===== config.mk =====
export PLATFORM = ihp-sg13g2
export DESIGN_NAME = alu_operand_stage_flat
export DESIGN_NICKNAME = d
export VERILOG_FILES = /design/src/rtl/alu_operand_stage_if.sv /design/src/rtl/alu_operand_stage.sv /design/src/flat_wrapper.sv
export SDC_FILE = /design/constraint.sdc
export NUM_CORES = 1
export LEC_CHECK = 0
export CAP_MARGIN = 10
export CORE_MARGIN = 25
export CORE_UTILIZATION = 40
export CTS_BUF_LIST = sg13g2_buf_4 sg13g2_buf_8
export DETAILED_ROUTE_END_ITERATION = 7
export DONT_BUFFER_PORTS = 1
export SLEW_MARGIN = 20
export SYNTH_ARGS = -nofsm -noshare
export SYNTH_HDL_FRONTEND = slang
export SYNTH_SLANG_ARGS = --single-unit

===== constraint.sdc =====
create_clock -name Clock -period 0.99 [get_ports Clock]
set_input_delay 0.0495 -clock Clock [delete_from_list [all_inputs] [get_ports Clock]]
set_output_delay 0.0495 -clock Clock [all_outputs]
set_load 0.01 [all_outputs]

===== src/rtl/alu_operand_stage_if.sv =====
// Handshake and bus bundle between the decode/operand stage, its instruction
// source, the write-back port and the downstream ALU/EX stage.
interface alu_operand_stage_if #(
    parameter int WIDTH = 16,
    parameter int AW    = 3
);
    logic [WIDTH-1:0] Instr;
    logic             InValid;
    logic             InReady;
    logic             Flush;
    logic             WbEn;
    logic [AW-1:0]    WbAddr;
    logic [WIDTH-1:0] WbData;
    logic [WIDTH-1:0] A;
    logic [WIDTH-1:0] B;
    logic [2:0]       Op;
    logic             Bnegate;
    logic             CIN;
    logic [AW-1:0]    Rd;
    logic             RegWrite;
    logic             OutValid;
    logic             OutReady;
    logic             IllegalInstr;
    logic [15:0]      IssueCount;

    modport slave (
        input  Instr, InValid, Flush, WbEn, WbAddr, WbData, OutReady,
        output InReady, A, B, Op, Bnegate, CIN, Rd, RegWrite, OutValid,
               IllegalInstr, IssueCount
    );

    modport master (
        output Instr, InValid, Flush, WbEn, WbAddr, WbData, OutReady,
        input  InReady, A, B, Op, Bnegate, CIN, Rd, RegWrite, OutValid,
               IllegalInstr, IssueCount
    );
endinterface


===== src/rtl/alu_operand_stage.sv =====
// Decode/operand stage feeding the 16-bit ALU: 8x16 register file with write-back
// bypass and an ID/EX register. Optional issue counter built under ISSUE_CNT_EN.
module alu_operand_stage #(
    parameter int NREGS = 8,
    parameter int WIDTH = 16
) (
    input logic                Clock,
    input logic                Reset,
    alu_operand_stage_if.slave io
);
    localparam int AW = $clog2(NREGS);

    function automatic logic [WIDTH-1:0] sext_imm(input logic [5:0] imm);
        logic signed [WIDTH-1:0] s;
        s = WIDTH'($signed(imm));
        return s;
    endfunction

    function automatic logic [WIDTH-1:0] zext_imm(input logic [5:0] imm);
        return WIDTH'(imm);
    endfunction

    logic [WIDTH-1:0] rf [NREGS];

    logic [3:0]       opcode_p0;
    logic [AW-1:0]    rs_p0, rt_p0, dest_p0;
    logic [2:0]       op_p0;
    logic             bneg_p0, cin_p0, breg_p0, legal_p0;
    logic [WIDTH-1:0] bimm_p0, ra_p0, rb_p0;

    logic [WIDTH-1:0] a_p1, b_p1;
    logic [2:0]       op_p1;
    logic             bneg_p1, cin_p1, rw_p1, vld_p1, ill_p1, breg_p1;
    logic [AW-1:0]    rd_p1, rs_p1, rt_p1;

    logic accept, stall, wb_hit_rs, wb_hit_rt;

    // Stage 0: decode and register-file read with write-back bypass
    always_comb begin
        opcode_p0 = io.Instr[15:12];
        rs_p0     = io.Instr[11:9];
        rt_p0     = io.Instr[8:6];
        dest_p0   = io.Instr[8:6];
        op_p0     = 3'd0;
        bneg_p0   = 1'b0;
        cin_p0    = 1'b0;
        breg_p0   = 1'b0;
        legal_p0  = 1'b1;
        bimm_p0   = zext_imm(io.Instr[5:0]);
        case (opcode_p0)
            4'd0: begin
                breg_p0 = 1'b1;
                dest_p0 = io.Instr[5:3];
                case (io.Instr[2:0])
                    3'b000: op_p0 = 3'd0;
                    3'b001: op_p0 = 3'd2;
                    3'b010: op_p0 = 3'd3;
                    3'b011: op_p0 = 3'd4;
                    3'b100: begin op_p0 = 3'd4; bneg_p0 = 1'b1; cin_p0 = 1'b1; end
                    3'b101: begin op_p0 = 3'd1; bneg_p0 = 1'b1; cin_p0 = 1'b1; end
                    3'b110: op_p0 = 3'd7;
                    default: op_p0 = 3'd6;
                endcase
            end
            4'd1: begin op_p0 = 3'd5; bimm_p0 = sext_imm(io.Instr[5:0]); end
            4'd2: begin
                op_p0   = 3'd1;
                bneg_p0 = 1'b1;
                cin_p0  = 1'b1;
                bimm_p0 = sext_imm(io.Instr[5:0]);
            end
            4'd3: op_p0 = 3'd0;
            4'd4: op_p0 = 3'd2;
            default: legal_p0 = 1'b0;
        endcase

        ra_p0 = '0;
        if (rs_p0 != '0)
            ra_p0 = (io.WbEn && io.WbAddr == rs_p0) ? io.WbData : rf[rs_p0];
        rb_p0 = '0;
        if (rt_p0 != '0)
            rb_p0 = (io.WbEn && io.WbAddr == rt_p0) ? io.WbData : rf[rt_p0];
    end

    assign io.InReady = !vld_p1 || io.OutReady;
    assign accept     = io.InValid && io.InReady;
    assign stall      = vld_p1 && !io.OutReady;
    // A held entry keeps tracking write-back so it never issues a stale operand
    assign wb_hit_rs  = io.WbEn && io.WbAddr != '0 && io.WbAddr == rs_p1;
    assign wb_hit_rt  = io.WbEn && io.WbAddr != '0 && io.WbAddr == rt_p1 && breg_p1;

    // Stage 1: ID/EX register
    always_ff @(posedge Clock) begin
        if (Reset) begin
            for (int i = 0; i < NREGS; i++) rf[i] <= '0;
            a_p1    <= '0;
            b_p1    <= '0;
            op_p1   <= 3'd0;
            bneg_p1 <= 1'b0;
            cin_p1  <= 1'b0;
            rd_p1   <= '0;
            rw_p1   <= 1'b0;
            rs_p1   <= '0;
            rt_p1   <= '0;
            breg_p1 <= 1'b0;
            vld_p1  <= 1'b0;
            ill_p1  <= 1'b0;
        end else begin
            if (io.WbEn && io.WbAddr != '0)
                rf[io.WbAddr] <= io.WbData;

            ill_p1 <= accept && !legal_p0 && !io.Flush;

            if (io.Flush)
                vld_p1 <= 1'b0;
            else if (accept)
                vld_p1 <= legal_p0;
            else if (io.OutReady)
                vld_p1 <= 1'b0;

            if (!io.Flush && accept && legal_p0) begin
                a_p1    <= ra_p0;
                b_p1    <= breg_p0 ? rb_p0 : bimm_p0;
                op_p1   <= op_p0;
                bneg_p1 <= bneg_p0;
                cin_p1  <= cin_p0;
                rd_p1   <= dest_p0;
                rw_p1   <= (dest_p0 != '0);
                rs_p1   <= rs_p0;
                rt_p1   <= rt_p0;
                breg_p1 <= breg_p0;
            end else if (stall) begin
                if (wb_hit_rs) a_p1 <= io.WbData;
                if (wb_hit_rt) b_p1 <= io.WbData;
            end
        end
    end

    assign io.A            = a_p1;
    assign io.B            = b_p1;
    assign io.Op           = op_p1;
    assign io.Bnegate      = bneg_p1;
    assign io.CIN          = cin_p1;
    assign io.Rd           = rd_p1;
    assign io.RegWrite     = rw_p1;
    assign io.OutValid     = vld_p1;
    assign io.IllegalInstr = ill_p1;

`ifdef ISSUE_CNT_EN
    logic [15:0] cnt_p1;

    always_ff @(posedge Clock) begin
        if (Reset)
            cnt_p1 <= 16'd0;
        else if (vld_p1 && io.OutReady && !io.Flush)
            cnt_p1 <= cnt_p1 + 16'd1;
    end

    assign io.IssueCount = cnt_p1;
`else
    assign io.IssueCount = 16'd0;
`endif
endmodule


===== src/flat_wrapper.sv =====
// flat-port wrapper written by rule: the top's interface ports become plain ports
module alu_operand_stage_flat 
#(
    parameter int NREGS = 8,
    parameter int WIDTH = 16
)
  (Clock, Reset, io_Instr, io_InValid, io_Flush, io_WbEn, io_WbAddr, io_WbData, io_OutReady, io_InReady, io_A, io_B, io_Op, io_Bnegate, io_CIN, io_Rd, io_RegWrite, io_OutValid, io_IllegalInstr, io_IssueCount);
  alu_operand_stage_if #(.WIDTH(WIDTH)) io_i ();
  input logic Clock;
  input logic Reset;
  input wire logic [$bits(io_i.Instr)-1:0] io_Instr;
  input wire logic [$bits(io_i.InValid)-1:0] io_InValid;
  input wire logic [$bits(io_i.Flush)-1:0] io_Flush;
  input wire logic [$bits(io_i.WbEn)-1:0] io_WbEn;
  input wire logic [$bits(io_i.WbAddr)-1:0] io_WbAddr;
  input wire logic [$bits(io_i.WbData)-1:0] io_WbData;
  input wire logic [$bits(io_i.OutReady)-1:0] io_OutReady;
  output wire logic [$bits(io_i.InReady)-1:0] io_InReady;
  output wire logic [$bits(io_i.A)-1:0] io_A;
  output wire logic [$bits(io_i.B)-1:0] io_B;
  output wire logic [$bits(io_i.Op)-1:0] io_Op;
  output wire logic [$bits(io_i.Bnegate)-1:0] io_Bnegate;
  output wire logic [$bits(io_i.CIN)-1:0] io_CIN;
  output wire logic [$bits(io_i.Rd)-1:0] io_Rd;
  output wire logic [$bits(io_i.RegWrite)-1:0] io_RegWrite;
  output wire logic [$bits(io_i.OutValid)-1:0] io_OutValid;
  output wire logic [$bits(io_i.IllegalInstr)-1:0] io_IllegalInstr;
  output wire logic [$bits(io_i.IssueCount)-1:0] io_IssueCount;
  assign io_i.Instr = io_Instr;
  assign io_i.InValid = io_InValid;
  assign io_i.Flush = io_Flush;
  assign io_i.WbEn = io_WbEn;
  assign io_i.WbAddr = io_WbAddr;
  assign io_i.WbData = io_WbData;
  assign io_i.OutReady = io_OutReady;
  assign io_InReady = io_i.InReady;
  assign io_A = io_i.A;
  assign io_B = io_i.B;
  assign io_Op = io_i.Op;
  assign io_Bnegate = io_i.Bnegate;
  assign io_CIN = io_i.CIN;
  assign io_Rd = io_i.Rd;
  assign io_RegWrite = io_i.RegWrite;
  assign io_OutValid = io_i.OutValid;
  assign io_IllegalInstr = io_i.IllegalInstr;
  assign io_IssueCount = io_i.IssueCount;
  alu_operand_stage #(.NREGS(NREGS), .WIDTH(WIDTH)) u_core (.Clock(Clock), .Reset(Reset), .io(io_i));
endmodule

===== ihp-sg13g2_excerpts/config.mk =====
# Excerpt of ihp-sg13g2/config.mk
# A value set with ?= is a default, which the design's own settings replace.
export DONT_USE_CELLS += \
sg13g2_lgcp_1 \
sg13g2_sighold \
sg13g2_slgcp_1 \
sg13g2_dfrbp_2
export CORE_MARGIN ?= 17.5
export PLACE_DENSITY ?= 0.65
export MIN_ROUTING_LAYER    ?= Metal2
export MAX_ROUTING_LAYER    ?= Metal5

===== ihp-sg13g2_excerpts/tech.lef =====
# Excerpt of ihp-sg13g2/lef/sg13g2_tech.lef
LAYER Metal2
  TYPE ROUTING ;
  DIRECTION VERTICAL ;
  PITCH 0.48 ;
  WIDTH 0.20 ;
END Metal2
LAYER Metal3
  TYPE ROUTING ;
  DIRECTION HORIZONTAL ;
  PITCH 0.42 ;
  WIDTH 0.20 ;
END Metal3
LAYER Metal4
  TYPE ROUTING ;
  DIRECTION VERTICAL ;
  PITCH 0.48 ;
  WIDTH 0.20 ;
END Metal4
LAYER Metal5
  TYPE ROUTING ;
  DIRECTION HORIZONTAL ;
  PITCH 0.42 ;
  WIDTH 0.20 ;
END Metal5
# Excerpt of ihp-sg13g2/lef/sg13g2_stdcell.lef
SITE CoreSite
  CLASS CORE ;
  SIZE 0.48 BY 3.78 ;
END CoreSite

===== ihp-sg13g2_excerpts/setRC.tcl =====
# Excerpt of ihp-sg13g2/setRC.tcl
# Resistance in kohm and capacitance in pF, per um of wire. Final timing uses extracted values instead.
set_layer_rc -layer Metal2 -resistance 2.53519E-03 -capacitance 1.69121E-04
set_layer_rc -layer Metal3 -resistance 1.54329E-03 -capacitance 1.82832E-04
set_layer_rc -layer Metal4 -resistance 6.31424E-04 -capacitance 1.66454E-04
set_layer_rc -layer Metal5 -resistance 6.84051E-04 -capacitance 8.57431E-05
set_wire_rc -signal -resistance 2.07259E-03 -capacitance 1.73072E-04
set_wire_rc -clock -resistance 2.48603E-03 -capacitance 1.44812E-04

===== ihp-sg13g2_excerpts/cells.lib =====
/* An excerpt, not the whole library; the values are those that the flow read. Cells: for some kinds
   of gate, the type with the most total area after synthesis (run 1). Some cells of the worst setup
   path after synthesis (run 1) are included. Delay tables are given for some arcs of that path, cut
   to the rows and columns near its slews and loads. Where several tables fit an arc's edges, the
   slowest sets its delay; tables that set no delay on this path are left out. Other cells,
   attributes and tables are omitted. */
/* ihp-sg13g2/lib/sg13g2_stdcell_typ_1p20V_25C.lib */
library (sg13g2_stdcell_typ_1p20V_25C) {
  delay_model : table_lookup;
  capacitive_load_unit (1,pf);
  leakage_power_unit : "1pW";
  time_unit : "1ns";
  voltage_unit : "1V";
  nom_temperature : 25;
  nom_voltage : 1.2;
  operating_conditions (sg13g2_stdcell_typ_1p20V_25C) {
    process : 1;
    temperature : 25;
    voltage : 1.2;
  }
  lu_table_template (TIMING_DELAY_7x7ds1) {
    variable_1 : input_net_transition;
    variable_2 : total_output_net_capacitance;
  }
  cell (sg13g2_a221oi_1) {
    area : 14.5152;
    pin (Y) {
      direction : "output";
      function : "!((A1*A2)+(B1*B2)+C1)";
      timing () {
        related_pin : "A2";
        timing_sense : negative_unate;
        timing_type : combinational;
        when : "(A1 * B1 * !B2 * !C1)";
        cell_rise (TIMING_DELAY_7x7ds1) {
          index_1 ("0.0186, 0.0966");
          index_2 ("0.001, 0.0234, 0.039");
          values ( \
            "0.118621, 0.318279, 0.455509", \
            "0.148888, 0.349803, 0.48724" \
          );
        }
      }
    }
    pin (A1) {
      direction : "input";
      capacitance : 0.00296655;
    }
    pin (A2) {
      direction : "input";
      capacitance : 0.00300247;
    }
    pin (B1) {
      direction : "input";
      capacitance : 0.00292453;
    }
    pin (B2) {
      direction : "input";
      capacitance : 0.00302059;
    }
    pin (C1) {
      direction : "input";
      capacitance : 0.0028559;
    }
  }
  cell (sg13g2_and4_1) {
    area : 14.5152;
    pin (X) {
      direction : "output";
      function : "(A*B*C*D)";
      timing () {
        related_pin : "B";
        timing_sense : positive_unate;
        timing_type : combinational;
        cell_rise (TIMING_DELAY_7x7ds1) {
          index_1 ("0.0186, 0.0966, 0.174");
          index_2 ("0.001, 0.0234");
          values ( \
            "0.127583, 0.210797", \
            "0.157046, 0.240545", \
            "0.18056, 0.26552" \
          );
        }
      }
    }
    pin (A) {
      direction : "input";
      capacitance : 0.00236977;
    }
    pin (B) {
      direction : "input";
      capacitance : 0.00249579;
    }
    pin (C) {
      direction : "input";
      capacitance : 0.00249119;
    }
    pin (D) {
      direction : "input";
      capacitance : 0.00249915;
    }
  }
  cell (sg13g2_dfrbpq_1) {
    area : 48.9888;
    cell_leakage_power : 510.516;
    pin (Q) {
      direction : "output";
      function : "IQ";
      timing () {
        related_pin : "CLK";
        timing_sense : non_unate;
        timing_type : rising_edge;
        cell_fall (TIMING_DELAY_7x7ds1) {
          index_1 ("0.0186, 0.0966");
          index_2 ("0.001, 0.0234");
          values ( \
            "0.154285, 0.209118", \
            "0.191894, 0.246853" \
          );
        }
      }
    }
    pin (CLK) {
      direction : "input";
      capacitance : 0.00276968;
    }
    pin (D) {
      direction : "input";
      capacitance : 0.00141962;
    }
    pin (RESET_B) {
      direction : "input";
      capacitance : 0.00508666;
    }
    ff (IQ,IQN) {
      clear : "RESET_B'";
      clocked_on : "CLK";
      next_state : "D";
    }
  }
  cell (sg13g2_inv_2) {
    area : 7.2576;
    pin (Y) {
      direction : "output";
      function : "!(A)";
      timing () {
        related_pin : "A";
        timing_sense : negative_unate;
        timing_type : combinational;
        cell_rise (TIMING_DELAY_7x7ds1) {
          index_1 ("0.0186, 0.0966");
          index_2 ("0.001, 0.0468");
          values ( \
            "0.0178818, 0.0843021", \
            "0.0336635, 0.126716" \
          );
        }
      }
    }
    pin (A) {
      direction : "input";
      capacitance : 0.00567488;
    }
  }
  cell (sg13g2_mux4_1) {
    area : 38.1024;
    cell_leakage_power : 464.975;
    pin (X) {
      direction : "output";
      function : "(A0*(!S0*!S1))+(A1*(S0*!S1))+(A2*(!S0*S1))+(A3*(S0*S1))";
    }
    pin (A0) {
      direction : "input";
      capacitance : 0.0027824;
    }
    pin (A1) {
      direction : "input";
      capacitance : 0.00275974;
    }
    pin (A2) {
      direction : "input";
      capacitance : 0.00278105;
    }
    pin (A3) {
      direction : "input";
      capacitance : 0.00284281;
    }
    pin (S0) {
      direction : "input";
      capacitance : 0.00824878;
    }
    pin (S1) {
      direction : "input";
      capacitance : 0.00501805;
    }
  }
  cell (sg13g2_nand2_1) {
    area : 7.2576;
    cell_leakage_power : 81.2456;
    pin (Y) {
      direction : "output";
      function : "!(A*B)";
    }
    pin (A) {
      direction : "input";
      capacitance : 0.00288593;
    }
    pin (B) {
      direction : "input";
      capacitance : 0.00297812;
    }
  }
  cell (sg13g2_nor2b_2) {
    area : 12.7008;
    pin (Y) {
      direction : "output";
      function : "!(A+!B_N)";
      timing () {
        related_pin : "B_N";
        timing_sense : positive_unate;
        timing_type : combinational;
        cell_fall (TIMING_DELAY_7x7ds1) {
          index_1 ("0.0186, 0.0966");
          index_2 ("0.001, 0.0468");
          values ( \
            "0.0700496, 0.129777", \
            "0.10684, 0.167617" \
          );
        }
      }
    }
    pin (A) {
      direction : "input";
      capacitance : 0.00567165;
    }
    pin (B_N) {
      direction : "input";
      capacitance : 0.00268047;
    }
  }
  cell (sg13g2_o21ai_1) {
    area : 9.072;
    cell_leakage_power : 126.64;
    pin (Y) {
      direction : "output";
      function : "!((A1+A2)*B1)";
      timing () {
        related_pin : "B1";
        timing_sense : negative_unate;
        timing_type : combinational;
        when : "(!A1 * A2)";
        cell_fall (TIMING_DELAY_7x7ds1) {
          index_1 ("0.0186, 0.0966, 0.174");
          index_2 ("0.001, 0.0234");
          values ( \
            "0.0305325, 0.125421", \
            "0.0513187, 0.164905", \
            "0.0623565, 0.198658" \
          );
        }
      }
    }
    pin (A1) {
      direction : "input";
      capacitance : 0.00337155;
    }
    pin (A2) {
      direction : "input";
      capacitance : 0.0033406;
    }
    pin (B1) {
      direction : "input";
      capacitance : 0.00320963;
    }
  }
}

## Yosys cells after proc, flatten, opt, wreduce, memory -nomap -nowiden

Memory sizes are Yosys's and may differ from the RTL's.
Index checks and enable logic that the tools add are counted.

- Word-level logic and storage cells: 90
- Memories: 1
- Latch bits: 0
- Flip-flop bits (word level): 49
- Memory bits (writable): 128
- Memory bits (read-only): 0

- Multiplexer cells: 29
- Multipliers: 0
- Bitwise operators: 0
- Eq/ne operators: 14
- Shifts and indexed selects: 0
- Divide/modulo/power cells: 0
- Reductions and logical operators: 35
- $add $sub $neg: 0
- Order comparisons: 0

Memory list:

| name | depth | bits a word | rd ports | clocked after memory_dff | write ports | RTL line | text |
|---|---|---|---|---|---|---|---|
| u_core.rf | 8 | 16 | 2 | 0 | 8 | alu_operand_stage.sv:23 | `logic [WIDTH-1:0] rf [NREGS];` |

Operator list:

| cell | count |
|---|---|
| two-way mux 16 bit | 13 |
| one-hot mux 3 bit (6 select lines) | 1 |
| OR reduction 16 bit | 1 |
| equality test 3 bit | 4 |
| logical AND 1 bit | 12 |
| one-hot mux 3 bit (4 select lines) | 1 |
| nonzero test 3 bit | 4 |
| two-way mux 1 bit | 11 |
| equality test 3 bit, second input constant | 3 |
| equality test 4 x 2 -> 1 bit, second input constant | 2 |
| nonzero test 2 bit | 4 |
| OR reduction 2 bit | 4 |
| equality test 3 x 2 -> 1 bit, second input constant | 2 |
| two-way mux 3 bit | 2 |
| OR reduction 5 bit | 1 |
| equality test 4 x 1 -> 1 bit, second input constant | 1 |
| equality test 4 x 3 -> 1 bit, second input constant | 1 |
| zero test 1 bit | 4 |
| zero test 4 bit | 1 |
| AND reduction 2 bit | 2 |
| equality test 3 x 1 -> 1 bit, second input constant | 1 |
| zero test 3 bit | 1 |
| one-hot mux 1 bit (2 select lines) | 1 |
| logical OR 1 bit | 1 |

## Longest topological paths before layout

Gate-level depths: netlist (run 1).

- Word-level depth: 7
- Depth in mapped cells: 9
- Gate-level depth less buffers: 6

## Worst setup path after synthesis (run 1)

Ideal clock, no wire load.

- Kind: reg2reg
- Start point: register u_core.vld_p1, in the netlist u_core.io.OutValid
- End point: register u_core.a_p1[5], in the netlist u_core.io.A[5]
- Data required time: 864 ps
- Data arrival time: 1031 ps
- Path buffers: 3
- Library setup time: 126 ps
- Setup slack: -166 ps
- Stages on the path, launching flop included: 10
- Clock period less this slack: 1156 ps
- Cells stage by stage: dfrbpq_1 > nor2b_2 > inv_2 > and4_1 > buf_4 > o21ai_1 > buf_8 > buf_16 > a221oi_1 > nor3_1

- Word-level cells in the longest chain between the ends: 7
- Elaborated cells on any way between the ends: 10

RTL lines:

| element | RTL line | text |
|---|---|---|
| from (decl) | alu_operand_stage.sv:33 | `logic bneg_p1, cin_p1, rw_p1, vld_p1, ill_p1, breg_p1;` |
| from (signal assigned) | alu_operand_stage.sv:117 | `vld_p1 <= legal_p0;` |
| zero test 1 bit * | alu_operand_stage.sv:85 | `assign io.InReady = !vld_p1 \|\| io.OutReady;` |
| logical OR 1 bit * | alu_operand_stage.sv:85 |  |
| named net io_InReady | flat_wrapper.sv:18 | `output wire logic [$bits(io_i.InReady)-1:0] io_InReady;` |
| logical AND 1 bit * | alu_operand_stage.sv:86 | `assign accept = io.InValid && io.InReady;` |
| logical AND 1 bit * (2 in a row) | alu_operand_stage.sv:121 | `if (!io.Flush && accept && legal_p0) begin` |
| nonzero test 2 bit (no line) | -- |  |
| AND reduction 2 bit (no line) | -- |  |
| to (signal assigned) | alu_operand_stage.sv:122 | `a_p1 <= ra_p0;` |
| to (signal assigned) | alu_operand_stage.sv:133 | `if (wb_hit_rs) a_p1 <= io.WbData;` |
| to (decl) | alu_operand_stage.sv:31 | `logic [WIDTH-1:0] a_p1, b_p1;` |

Mark *: on every way through the listed nets, which the timed path passes. The rest lies on a longest branch.
A chain may end at the register's enable or synchronous reset.

## Worst setup path in the final report (run 1)

- Start point: register u_core.vld_p1, in the netlist u_core.io.OutValid
- End point: register u_core.a_p1[10], in the netlist u_core.io.A[10]

- Word-level cells in the longest chain between the ends: 7
- Elaborated cells on any way between the ends: 10

RTL lines:

| element | RTL line |
|---|---|
| zero test 1 bit | alu_operand_stage.sv:85 |
| logical OR 1 bit | alu_operand_stage.sv:85 |
| logical AND 1 bit | alu_operand_stage.sv:86 |
| logical AND 1 bit (2 in a row) | alu_operand_stage.sv:121 |
| nonzero test 2 bit (no line) | -- |
| AND reduction 2 bit (no line) | -- |

Several ways; a longest one is shown, not always the timed one.

## Cells and area after synthesis (run 1), for the excerpt's cell types

Instances and area:

| cell | count | area of all instances (µm²) |
|---|---|---|
| dfrbpq_1 | 161 | 7887.2 |
| o21ai_1 | 144 | 1306.4 |
| mux4_1 | 32 | 1219.3 |
| nand2_1 | 159 | 1154.0 |
| a221oi_1 | 32 | 464.5 |
| and4_1 | 3 | 43.5 |
| nor2b_2 | 1 | 12.7 |
| inv_2 | 1 | 7.3 |
| other types (31) | 506 | 5307.6 |
| total | 1039 | 17402.4 |

## Cell delays on the worst setup path before layout (run 1)

Ideal clock, no wire load.

- Kind: reg2reg
- Launch clock arrival: 0.0000 ns

Arc by arc:

| cell | timing arc | edges | input slew (ns) | fanout | load (pF) | cell delay (ns) |
|---|---|---|---|---|---|---|
| dfrbpq_1 | CLK to Q | rise to fall | 0.0000 | 2 | 0.0126 | 0.1738 |
| nor2b_2 | B_N to Y | fall to fall | 0.0478 | 5 | 0.0175 | 0.1056 |
| inv_2 | A to Y | fall to rise | 0.0452 | 4 | 0.0214 | 0.0569 |
| and4_1 | B to X | rise to rise | 0.0543 | 1 | 0.0039 | 0.1517 |
| buf_4 | A to X | rise to rise | 0.0425 | 5 | 0.0240 | 0.1025 |
| o21ai_1 | B1 to Y | rise to fall | 0.0418 | 1 | 0.0084 | 0.0700 |
| buf_8 | A to X | fall to fall | 0.0700 | 7 | 0.0345 | 0.0995 |
| buf_16 | A to X | fall to fall | 0.0300 | 10 | 0.0298 | 0.0737 |
| a221oi_1 | A2 to Y | fall to rise | 0.0220 | 1 | 0.0030 | 0.1379 |
| nor3_1 | B to Y | rise to fall | 0.1082 | 1 | 0.0014 | 0.0593 |

- Data arrival time: 1.0307 ns
- Data required time: 0.8644 ns
- Setup slack: -0.1664 ns

==> impl_metrics.toml, run 1 <==
[logic_synthesis]
synthTopCellsByCount = "dfrbpq_1 (161), nand2_1 (159), o21ai_1 (144)"
synth_area_per_cell_um2 = 16.8
synth_area_um2 = 17400
synth_compound_area_frac = 0.136
yosysTopAreaCell = "dfrbpq_1"
synth_most_common_cell = "dfrbpq_1"
synth_mux_area_frac = 0.108
synth-seq-cells = 161
synthSimpleGateAreaFrac = 0.208
synth_comb_area_leader = "simple AND/OR/NAND/NOR gates"
synth_cell_types = 39
synth_top_area_share = 0.453
synth_ff_type = "dfrbpq_1"
synthCells = 1039
seq_area_frac_synth = 0.453
synth_area_leaders = "dfrbpq_1 (45%), o21ai_1 (7.5%), mux4_1 (7.0%)"
yosys.area_share.xor_xnor = 0.0108
ys_warn_count = 1

[clocking]
cts.sinks = 161
cts_tree = "built"
clk_latency_ns = 0.31
root_buffer = "buf_8"
h-tree-depth = 5
path_clk_slew_ns = 0.03
cts-buffers-inserted = 49
cts_max_path_buffers = 3

[power_and_ir_drop]
p_leak_nw = 1440
power_density_nw_per_um2 = 736
ir_drop_mv = 24.7
design_power_total_mw = 15.8

[global_route]
grt_max_degree = 164
grt_pass1_wl_um = 59500
antenna_found_initial = 0
first_global_vias = 8258
grtUsageTotal = 0.0779
gr-total-overflow = 0

[routing]
viasPerCell = 6.17
drt-total-wl_um = 42300
avgRoutedWirePerCell_um = 31.7
drc = 0
wl_metal4_um = 1210
first_iter_violations = 551
wl_metal2_um = 19700
ant_nets = 0
wl_metal3_um = 21400
routed-via-count = 8231
drt_first_pass_iters = 4

[flow_run]
cap_viol_max_count = 0

[place]
port_buffers = 0
gp_congestion = 0.503
hpwl_um = 27700

[floorplanning]
die_area_um2 = 66900
io-pin-count = 101
n_tap_cell = 0
rows = 54
start_util = 0.410
die_h_um = 259
core_area_um2 = 42400
die_w_um = 259

[outcome]
outcome = "complete, but fails checks"
violations = "negative hold slack, max-fanout violations, negative setup slack"

[layout]
area_delta_synth_final_pct = 23.6
fillers = 2400
drive_gt1_frac = 0.123
antenna_cells = 0
final_nets = 1374
final_core_util = 0.507

[sta]
finalHoldViolations = 101
setup_viol = 49
whs_ns = -0.0849
fin_crit_ns = 1.17
maxSlewHeadroom = 0.785
drv_fanout = 3
grt_setup_unrepaired = "yes"
fmax_mhz = 858
final.setup_skew_ns = 0.0141
drv_slew = 0
worst_slew_pin_slew_ns = 0.540
fin_ws_ns = -0.175
min_period_over_period = 1.18

[setup_path]
critPathCaptureType = "flip-flop"
cp.required_ns = 1.18
cp_max_fo = 8
crit_arrival_ns = 1.35
start_kind = "flip-flop"
critPathKind = "flip-flop to flip-flop"

[worst_hold_path]
min_path_type = "input port to flip-flop"
-- final timing paths --
kind | depth (start not counted) | slack [ns] | start | endpoint
max | 7 | -0.18 | u_core.io.OutValid | u_core.io.A[10]
min | 1 | -0.08 | Reset | u_core.io.B[9]
max reg2reg | 7 | -0.18 | u_core.io.OutValid | u_core.io.A[10]
min reg2reg | 2 | 0.30 | u_core.breg_p1 | u_core.breg_p1
-- kinds of logic (layout without fill, tap and decap cells) --
family,after synthesis,in the layout
other cells,2,177
mux,68,68
flops,161,161
simple gates,421,421
compound gates,232,232
buf+inv,142,261
xor+xnor,13,13
-- cell type report --
class / count / area, µm² / area share
multi-input combinational: 734 / 8220 / 0.382
sequential: 161 / 7890 / 0.367
timing repair buffer: 199 / 2880 / 0.134
tie: 177 / 1280 / 0.0597
clock buffer: 49 / 1160 / 0.0538
inverter: 11 / 61.7 / 0.00287
clock inverter: 2 / 10.9 / 0.000506
-- placed cells by master, fill, tap and decap left out, types with 3 or more instances in the layout --
cell           synthesis  layout
a21o_1                 6       6
a21oi_1               14      13
a221oi_1              32      32
a22oi_1               35      35
and3_1                 4       3
buf_1                 67      82
buf_16                 2       7
buf_2                 37      18
buf_4                 13       7
buf_8                 12      93
dfrbpq_1             161     160
dlygate4sd3_1          0      39
inv_1                 10      12
mux2_1                36      36
mux4_1                32      32
nand2_1              159     154
nand2_2                1       6
nand2b_1             116     116
nand4_1                7       7
nor2_1                26      23
nor2_2                 1       4
nor2b_1               24      24
nor3_1                48      40
nor3_2                 5      13
nor4_1                18      12
nor4_2                 1       7
o21ai_1              144     144
tiehi                  1     161
tielo                  1      16
xnor2_1                7       7
xor2_1                 6       6
-- where the power goes --
part	total [mW]	internal (mW)	switching, mW
Sequential	9.12	9.03	0.0985
Combinational	1.06	0.594	0.465
Clock	5.65	3.63	2.02
-- critical path, stage by stage (launching register included) --
cell,delay [ns]
dfrbpq_2,0.18
nor2b_2,0.09
inv_2,0.05
and4_2,0.20
o21ai_1,0.13
buf_2,0.16
a221oi_1,0.18
nor3_1,0.06
-- state kept, by name (all words and copies together), names as in the netlist, 3 cells and up --
name	count
u_core.rf	112
u_core.io.A	16
u_core.io.B	16
u_core.io.Op	3
u_core.io.Rd	3
u_core.rs_p1	3
u_core.rt_p1	3
-- repair_timing --
item                                    4_1_cts  5_1_grt
endpoints found under the hold margin       161       42
setup buffers                                12       21
endpoints found under the setup margin       47       53
gates resized for setup                      44       36
pin swaps                                    16       26
hold buffers                                 32       10
-- routing by layer --
| metal | track usage | part of all wire | vias to the layer above |
|---|---|---|---|
| Metal5 | 0 | 0 | - |
| Metal4 | 0.0000653 | 0.029 | 0 |
| Metal1 | - | - | 4197 |
| Metal2 | 0.176 | 0.47 | 3831 |
| Metal3 | 0.139 | 0.51 | 203 |
-- per-stage QoR --
step	hold slack, ns	area (µm²)	setup TNS, ns	instances	setup slack [ns]
global placement	0.111	18800	-6.38	1200	-0.201
detailed placement	0.116	18800	-9.22	1200	-0.227
finish	-0.0849	21500	-6.02	1333	-0.175
global route	-0.0390	21500	-7.94	1333	-0.222
CTS	-0.163	20900	-5.62	1295	-0.166
floorplan	0.108	18800	-2.39	1214	-0.121
(Power assumes the default switching activity.)
==> inputs of run 2 (changes only) <==
--- a/config.mk
+++ b/config.mk
@@ -5,6 +5,7 @@
 export SDC_FILE = /design/constraint.sdc
 export NUM_CORES = 1
 export LEC_CHECK = 0
+export ABC_AREA = 1
 export CAP_MARGIN = 10
 export CORE_MARGIN = 25
 export CORE_UTILIZATION = 40
==> run 2 against run 1 <==
The run still ends with negative hold slack, max-fanout violations, negative setup slack unresolved. Combinational power is 25% higher. Non-clock buffer count up 23. Sequential share of layout area fell by 1.1 points.
==> impl_metrics.toml, run 2 <==
[logic_synthesis]
synth_area_leaders = "dfrbpq_1 (44%), nand2_1 (14%), o21ai_1 (10%)"
yosysTopAreaCell = "dfrbpq_1"
synthCells = 1364
synth_area_um2 = 18000
seq_area_frac_synth = 0.438
synthTopCellsByCount = "nand2_1 (356), o21ai_1 (205), dfrbpq_1 (161)"
synth_most_common_cell = "nand2_1"
synth_top_area_share = 0.438
ys_warn_count = 1
synth_area_per_cell_um2 = 13.2
synth-seq-cells = 161
synth_cell_types = 31
synth_ff_type = "dfrbpq_1"

[routing]
viasPerCell = 5.81
routed.top_layer = "Metal5"
ant_nets = 0
avgRoutedWirePerCell_um = 28.4
drt_first_pass_iters = 4
routed-via-count = 9934
drt-total-wl_um = 48500
wl_metal4_um = 1770
drc = 0
wl_metal3_um = 24100
first_iter_violations = 632
wl_metal2_um = 22600

[clocking]
hold_buffers = 28
root_buffer = "buf_8"
cts.sinks = 161
clk_latency_ns = 0.31
path_clk_slew_ns = 0.03
cts-buffers-inserted = 49
h-tree-depth = 5
cts_max_path_buffers = 3
cts_tree = "built"

[power_and_ir_drop]
power_density_nw_per_um2 = 727
ir_drop_mv = 14.3
p_leak_nw = 1470

[sta]
fin_setup_tns_ns = -4.39
finalHoldViolations = 28
fin_ws_ns = -0.137
whs_ns = -0.198
maxSlewHeadroom = 0.894
drv_fanout = 1
min_period_over_period = 1.14
fin_crit_ns = 1.13
setup_viol = 48
worst_slew_pin_slew_ns = 0.265
final.setup_skew_ns = 0.00511
fmax_mhz = 887
drv_slew = 0
grt_setup_unrepaired = "yes"

[worst_hold_path]
min_from = "Reset"
min_path_cells = 1
hold_end = "u_core.rs_p1[2]"
min_path_type = "input port to flip-flop"

[global_route]
grt_pass1_wl_um = 72400
first_global_vias = 9968
grtUsageTotal = 0.0926
gr-total-overflow = 0
antenna_found_initial = 0
grt_max_degree = 65

[layout]
final_nets = 1750
largest_reg_flops = 112
fillers = 2655
antenna_cells = 0
final_cell_mix = "nand2_1 (342), o21ai_1 (205), tiehi (161), dfrbpq_1 (160), a21oi_1 (121)"
multi_input_area_um2 = 8440
regArea_um2 = 7890
mostFrequentLayoutCell = "nand2_1"
area_delta_synth_final_pct = 22.9
top_register = "u_core.rf"
finalInstanceArea_um2 = 22100
drive_gt1_frac = 0.147

[floorplanning]
die_h_um = 262
n_tap_cell = 0
die_area_um2 = 68700
io-pin-count = 101
rows = 55
die_w_um = 262
start_util = 0.409
core_area_um2 = 44000

[setup_path]
r2r-end = "u_core.io.A[7]"
r2r_slack_ns = -0.14
cp.required_ns = 1.18
crit_arrival_ns = 1.31
worstSetupStartpoint = "u_core.io.OutValid"
worst-path-buf-inv = 4
slowest_delay_ns = 0.18
cp_max_fo = 8
start_kind = "flip-flop"
path_cells = "inv_2 > nor2_2 > inv_2 > nand2_2 > nor2_2 > nand2_2 > a21oi_2 > buf_8 > buf_1 > nand3_1 > a21oi_1"
critPathCaptureType = "flip-flop"
path_delay_family = "simple AND/OR/NAND/NOR gates"
r2r-start = "u_core.io.OutValid"
rr_worst_depth = 11
critPathSlowestCell = "dfrbpq_2"
critPathKind = "flip-flop to flip-flop"

[place]
hpwl_um = 37300
gp_congestion = 0.515
port_buffers = 0
post-place-ws_ns = -0.163
placedInstanceArea_um2 = 20100

[outcome]
outcome = "complete, but fails checks"
violations = "negative hold slack, max-fanout violations, negative setup slack"

[flow_run]
cap_viol_max_count = 0
-- run 2: layout make-up --
cell class | instances | share of cell area
multi-input combinational | 976 | 0.381
clock inverter | 2 | 0.000492
clock buffer | 49 | 0.0522
inverter | 122 | 0.0328
tie | 177 | 0.0580
sequential | 161 | 0.356
timing repair buffer | 222 | 0.119
-- run 2: how the worst max path moves through the flow --
| stage | endpoint | slack (ns) | cells after the start |
|---|---|---|---|
| 2_1_floorplan | u_core.io.Op[2] | -0.02 | 11 |
| 3_3_place_gp | u_core.io.B[4] | -0.13 | 9 |
| 3_5_place_dp | u_core.io.A[3] | -0.16 | 12 |
| 4_1_cts | u_core.io.B[3] | -0.14 | 9 |
| 5_1_grt | u_core.io.B[2] | -0.22 | 12 |
| 6_report | u_core.io.A[7] | -0.14 | 11 |
-- run 2: power by group --
part	switching, mW	internal (mW)	total [mW]
clock	2.05	3.63	5.68
sequential	0.0828	9.01	9.09
combinational	0.836	0.497	1.33
total	2.97	13.1	16.1
-- run 2: what timing repair did --
item                                    4_1_cts  5_1_grt
gates resized for setup                      54       17
gates cloned                                  0        0
setup buffers                                 9        4
endpoints found under the setup margin       47       54
pin swaps                                    28       13
endpoints found under the hold margin       101       25
-- run 2: through the flow --
| step | utilization | power, mW | instances |
|---|---|---|---|
| 2_1_floorplan | - | 9.99 | 1539 |
| 3_3_place_gp | 0.456 | 10.3 | 1620 |
| 3_5_place_dp | 0.456 | 10.3 | 1620 |
| 4_1_cts | 0.501 | 16.1 | 1707 |
| 5_1_grt | 0.503 | 16.6 | 1709 |
| 6_report | 0.503 | 16.1 | 1709 |
-- run 2: logic make-up (layout without fill, tap and decap cells) --
family	after synthesis	in the layout	synth area share
other	2	177	0.000806
XOR/XNOR	6	6	0.00484
flip-flops	161	161	0.438
buffers and inverters	225	395	0.105
AO/OA/AOI/OAI	368	368	0.189
AND/OR/NAND/NOR	602	602	0.262
-- run 2: layer usage --
metal   global-route usage  vias up
Metal3               0.167      280
Metal1                   -     5056
Metal2               0.204     4588
Metal5                   0        -
Metal4             0.00351       10
==> inputs of run 3 (changes only) <==
--- a/config.mk
+++ b/config.mk
@@ -5,10 +5,9 @@
 export SDC_FILE = /design/constraint.sdc
 export NUM_CORES = 1
 export LEC_CHECK = 0
-export ABC_AREA = 1
 export CAP_MARGIN = 10
-export CORE_MARGIN = 25
-export CORE_UTILIZATION = 40
+export CORE_MARGIN = 22
+export CORE_UTILIZATION = 28
 export CTS_BUF_LIST = sg13g2_buf_4 sg13g2_buf_8
 export DETAILED_ROUTE_END_ITERATION = 7
 export DONT_BUFFER_PORTS = 1
==> run 3 against run 2 <==
The flow still finishes with violations (negative hold slack, max-fanout violations, negative setup slack). Clock-buffer cell count is the same. Global-route usage down 2.6 points. Non-clock buffer count rose by 34. Sequential power increased by 0.4%. Flip-flop and latch count unchanged. Die area rose by 25%. Clock power up 1%. Register-to-register slack got worse by 0.14 ns.
==> impl_metrics.toml, run 3 (synthesis results as in run 1) <==
[sta]
whs_ns = -0.000159
worst_slew_pin_slew_ns = 0.715
maxSlewHeadroom = 0.715
grt_setup_unrepaired = "yes"
fin_crit_ns = 1.27
finalHoldViolations = 1
min_period_over_period = 1.28
setup_viol = 41
drv_fanout = 4
drv_slew = 0
final.setup_skew_ns = 0.0163
fmax_mhz = 790
fin_ws_ns = -0.276

[place]
gp_congestion = 0.496
port_buffers = 0
hpwl_um = 30100
placedInstanceArea_um2 = 19100
dp.cells = 1213

[global_route]
gr-total-overflow = 0
first_global_vias = 8453
grt_max_degree = 120
antenna_found_initial = 1
grtUsageTotal = 0.0663
grt_pass1_wl_um = 64200

[setup_path]
r2r_slack_ns = -0.28
crit_arrival_ns = 1.42
cp_max_fo = 5
rr_worst_depth = 8
slowest_delay_ns = 0.19
path_delay_family = "simple AND/OR/NAND/NOR gates"
path_cells = "nor2b_2 > inv_2 > buf_2 > nor3_2 > and2_2 > buf_2 > nor3_1 > nor4_1"
r2r-start = "u_core.io.OutValid"
start_kind = "flip-flop"
critPathKind = "flip-flop to flip-flop"
worst-path-buf-inv = 3
cp.required_ns = 1.14
critPathCaptureType = "flip-flop"
r2r-end = "u_core.io.B[0]"
critPathSlowestCell = "and2_2"
crit_path_frequent_cell = "buf_2"

[routing]
first_iter_violations = 527
routed-via-count = 8615
wl_metal2_um = 22600
drt_first_pass_iters = 5
ant_nets = 0
wl_metal4_um = 2140
wl_metal3_um = 23100
viasPerCell = 6.20
drc = 0
avgRoutedWirePerCell_um = 34.5
drt-total-wl_um = 47900

[floorplanning]
rows = 65
n_tap_cell = 0
die_area_um2 = 86000
core_area_um2 = 61200
die_w_um = 293
die_h_um = 293
io-pin-count = 101
start_util = 0.284

[clocking]
clk_latency_ns = 0.32
root_buffer = "buf_8"
cts_tree = "built"
cts-buffers-inserted = 49
path_clk_slew_ns = 0.03
cts.sinks = 161
h-tree-depth = 5
cts_max_path_buffers = 3

[outcome]
outcome = "complete, but fails checks"
violations = "negative hold slack, max-fanout violations, negative setup slack"

[worst_hold_path]
min_path_type = "input port to flip-flop"
min_path_cells = 3
min_from = "io_Instr[9]"
hold_end = "u_core.io.A[9]"

[layout]
final_cell_mix = "tiehi (161), dfrbpq_1 (160), nand2_1 (151), o21ai_1 (144), nand2b_1 (116)"
finalInstanceArea_um2 = 22600
fillers = 3829
area_delta_synth_final_pct = 29.6
drive_gt1_frac = 0.146
antenna_cells = 0
top_register = "u_core.rf"
final_nets = 1431
largest_reg_flops = 112
mostFrequentLayoutCell = "tiehi"
final_cells = 1390

[power_and_ir_drop]
p_leak_nw = 2570
ir_drop_mv = 9.36
power_density_nw_per_um2 = 713

[flow_run]
cap_viol_max_count = 0
[run 3: cell count changes in the layout (fill, tap and decap cells not counted), moves of 24 or more]
cell	delta
nand2_1	-191
a21oi_1	-109
nand2b_1	+103
inv_1	-96
nand3_1	-64
nor2_1	-63
o21ai_1	-61
dlygate4sd3_1	+48
nand2_2	-41
mux2_1	+36
a221oi_1	+32
mux4_1	+32
nor3_2	+27
buf_8	+24
[run 3: worst register-to-register path, stage by stage, from the launching register on]
cell and delay, ns:
dfrbpq_2 0.18, nor2b_2 0.12, inv_2 0.05, buf_2 0.08
nor3_2 0.13, and2_2 0.19, buf_2 0.11, nor3_1 0.04
nor4_1 0.19
[run 3: metrics by stage]
stage	setup TNS, ns	worst slack [ns]	util	hold WS, ns	total power, mW
3_3_place_gp	-10.05	-0.192	0.311	0.128	9.97
6_report	-6.67	-0.276	0.368	-0.000159	16.1
5_1_grt	-13.38	-0.330	0.368	-0.0132	16.5
3_5_place_dp	-14.32	-0.246	0.311	0.133	9.99
2_1_floorplan	-2.39	-0.121	-	0.108	10.0
4_1_cts	-6.61	-0.202	0.349	-0.158	15.9
[run 3: layout make-up]
cell class	instances	area, µm²	area share
multi-input combinational	734	8400	0.373
sequential	161	7890	0.350
timing repair buffer	256	3750	0.166
tie	177	1280	0.0570
clock buffer	49	1160	0.0512
inverter	11	61.7	0.00274
clock inverter	2	10.9	0.000483
[run 3: what timing repair did]
| action | 4_1_cts | 5_1_grt |
|---|---|---|
| hold endpoints to repair | 161 | 67 |
| gates resized for setup | 50 | 44 |
| pin swaps | 35 | 22 |
| hold buffers | 43 | 35 |
| setup endpoints to repair | 47 | 50 |
| setup buffers | 19 | 16 |
[run 3: worst max-delay path by stage]
| stage | from | end | slack [ns] | cells past startpoint |
|---|---|---|---|---|
| floorplan | u_core.io.OutValid | u_core.io.A[6] | -0.12 | 9 |
| global placement | u_core.io.OutValid | u_core.breg_p1 | -0.19 | 8 |
| detailed placement | u_core.io.OutValid | u_core.io.B[2] | -0.25 | 8 |
| CTS | u_core.io.OutValid | u_core.io.B[9] | -0.20 | 8 |
| global route | u_core.io.OutValid | u_core.io.B[0] | -0.33 | 8 |
| finish | u_core.io.OutValid | u_core.io.B[0] | -0.28 | 8 |
[run 3: power by group]
part           switching, mW  internal (mW)
sequential             0.104           9.02
combinational          0.556          0.669
clock                   2.11           3.63
total                   2.77           13.3
[run 3: layer usage]
| layer | share of wire | vias to the layer above | GRT usage |
|---|---|---|---|
| Metal1 | - | 4315 | - |
| Metal2 | 0.47 | 3953 | 0.153 |
| Metal3 | 0.48 | 341 | 0.115 |
| Metal4 | 0.045 | 6 | 0.00116 |
| Metal5 | 0.0010 | - | 0 |
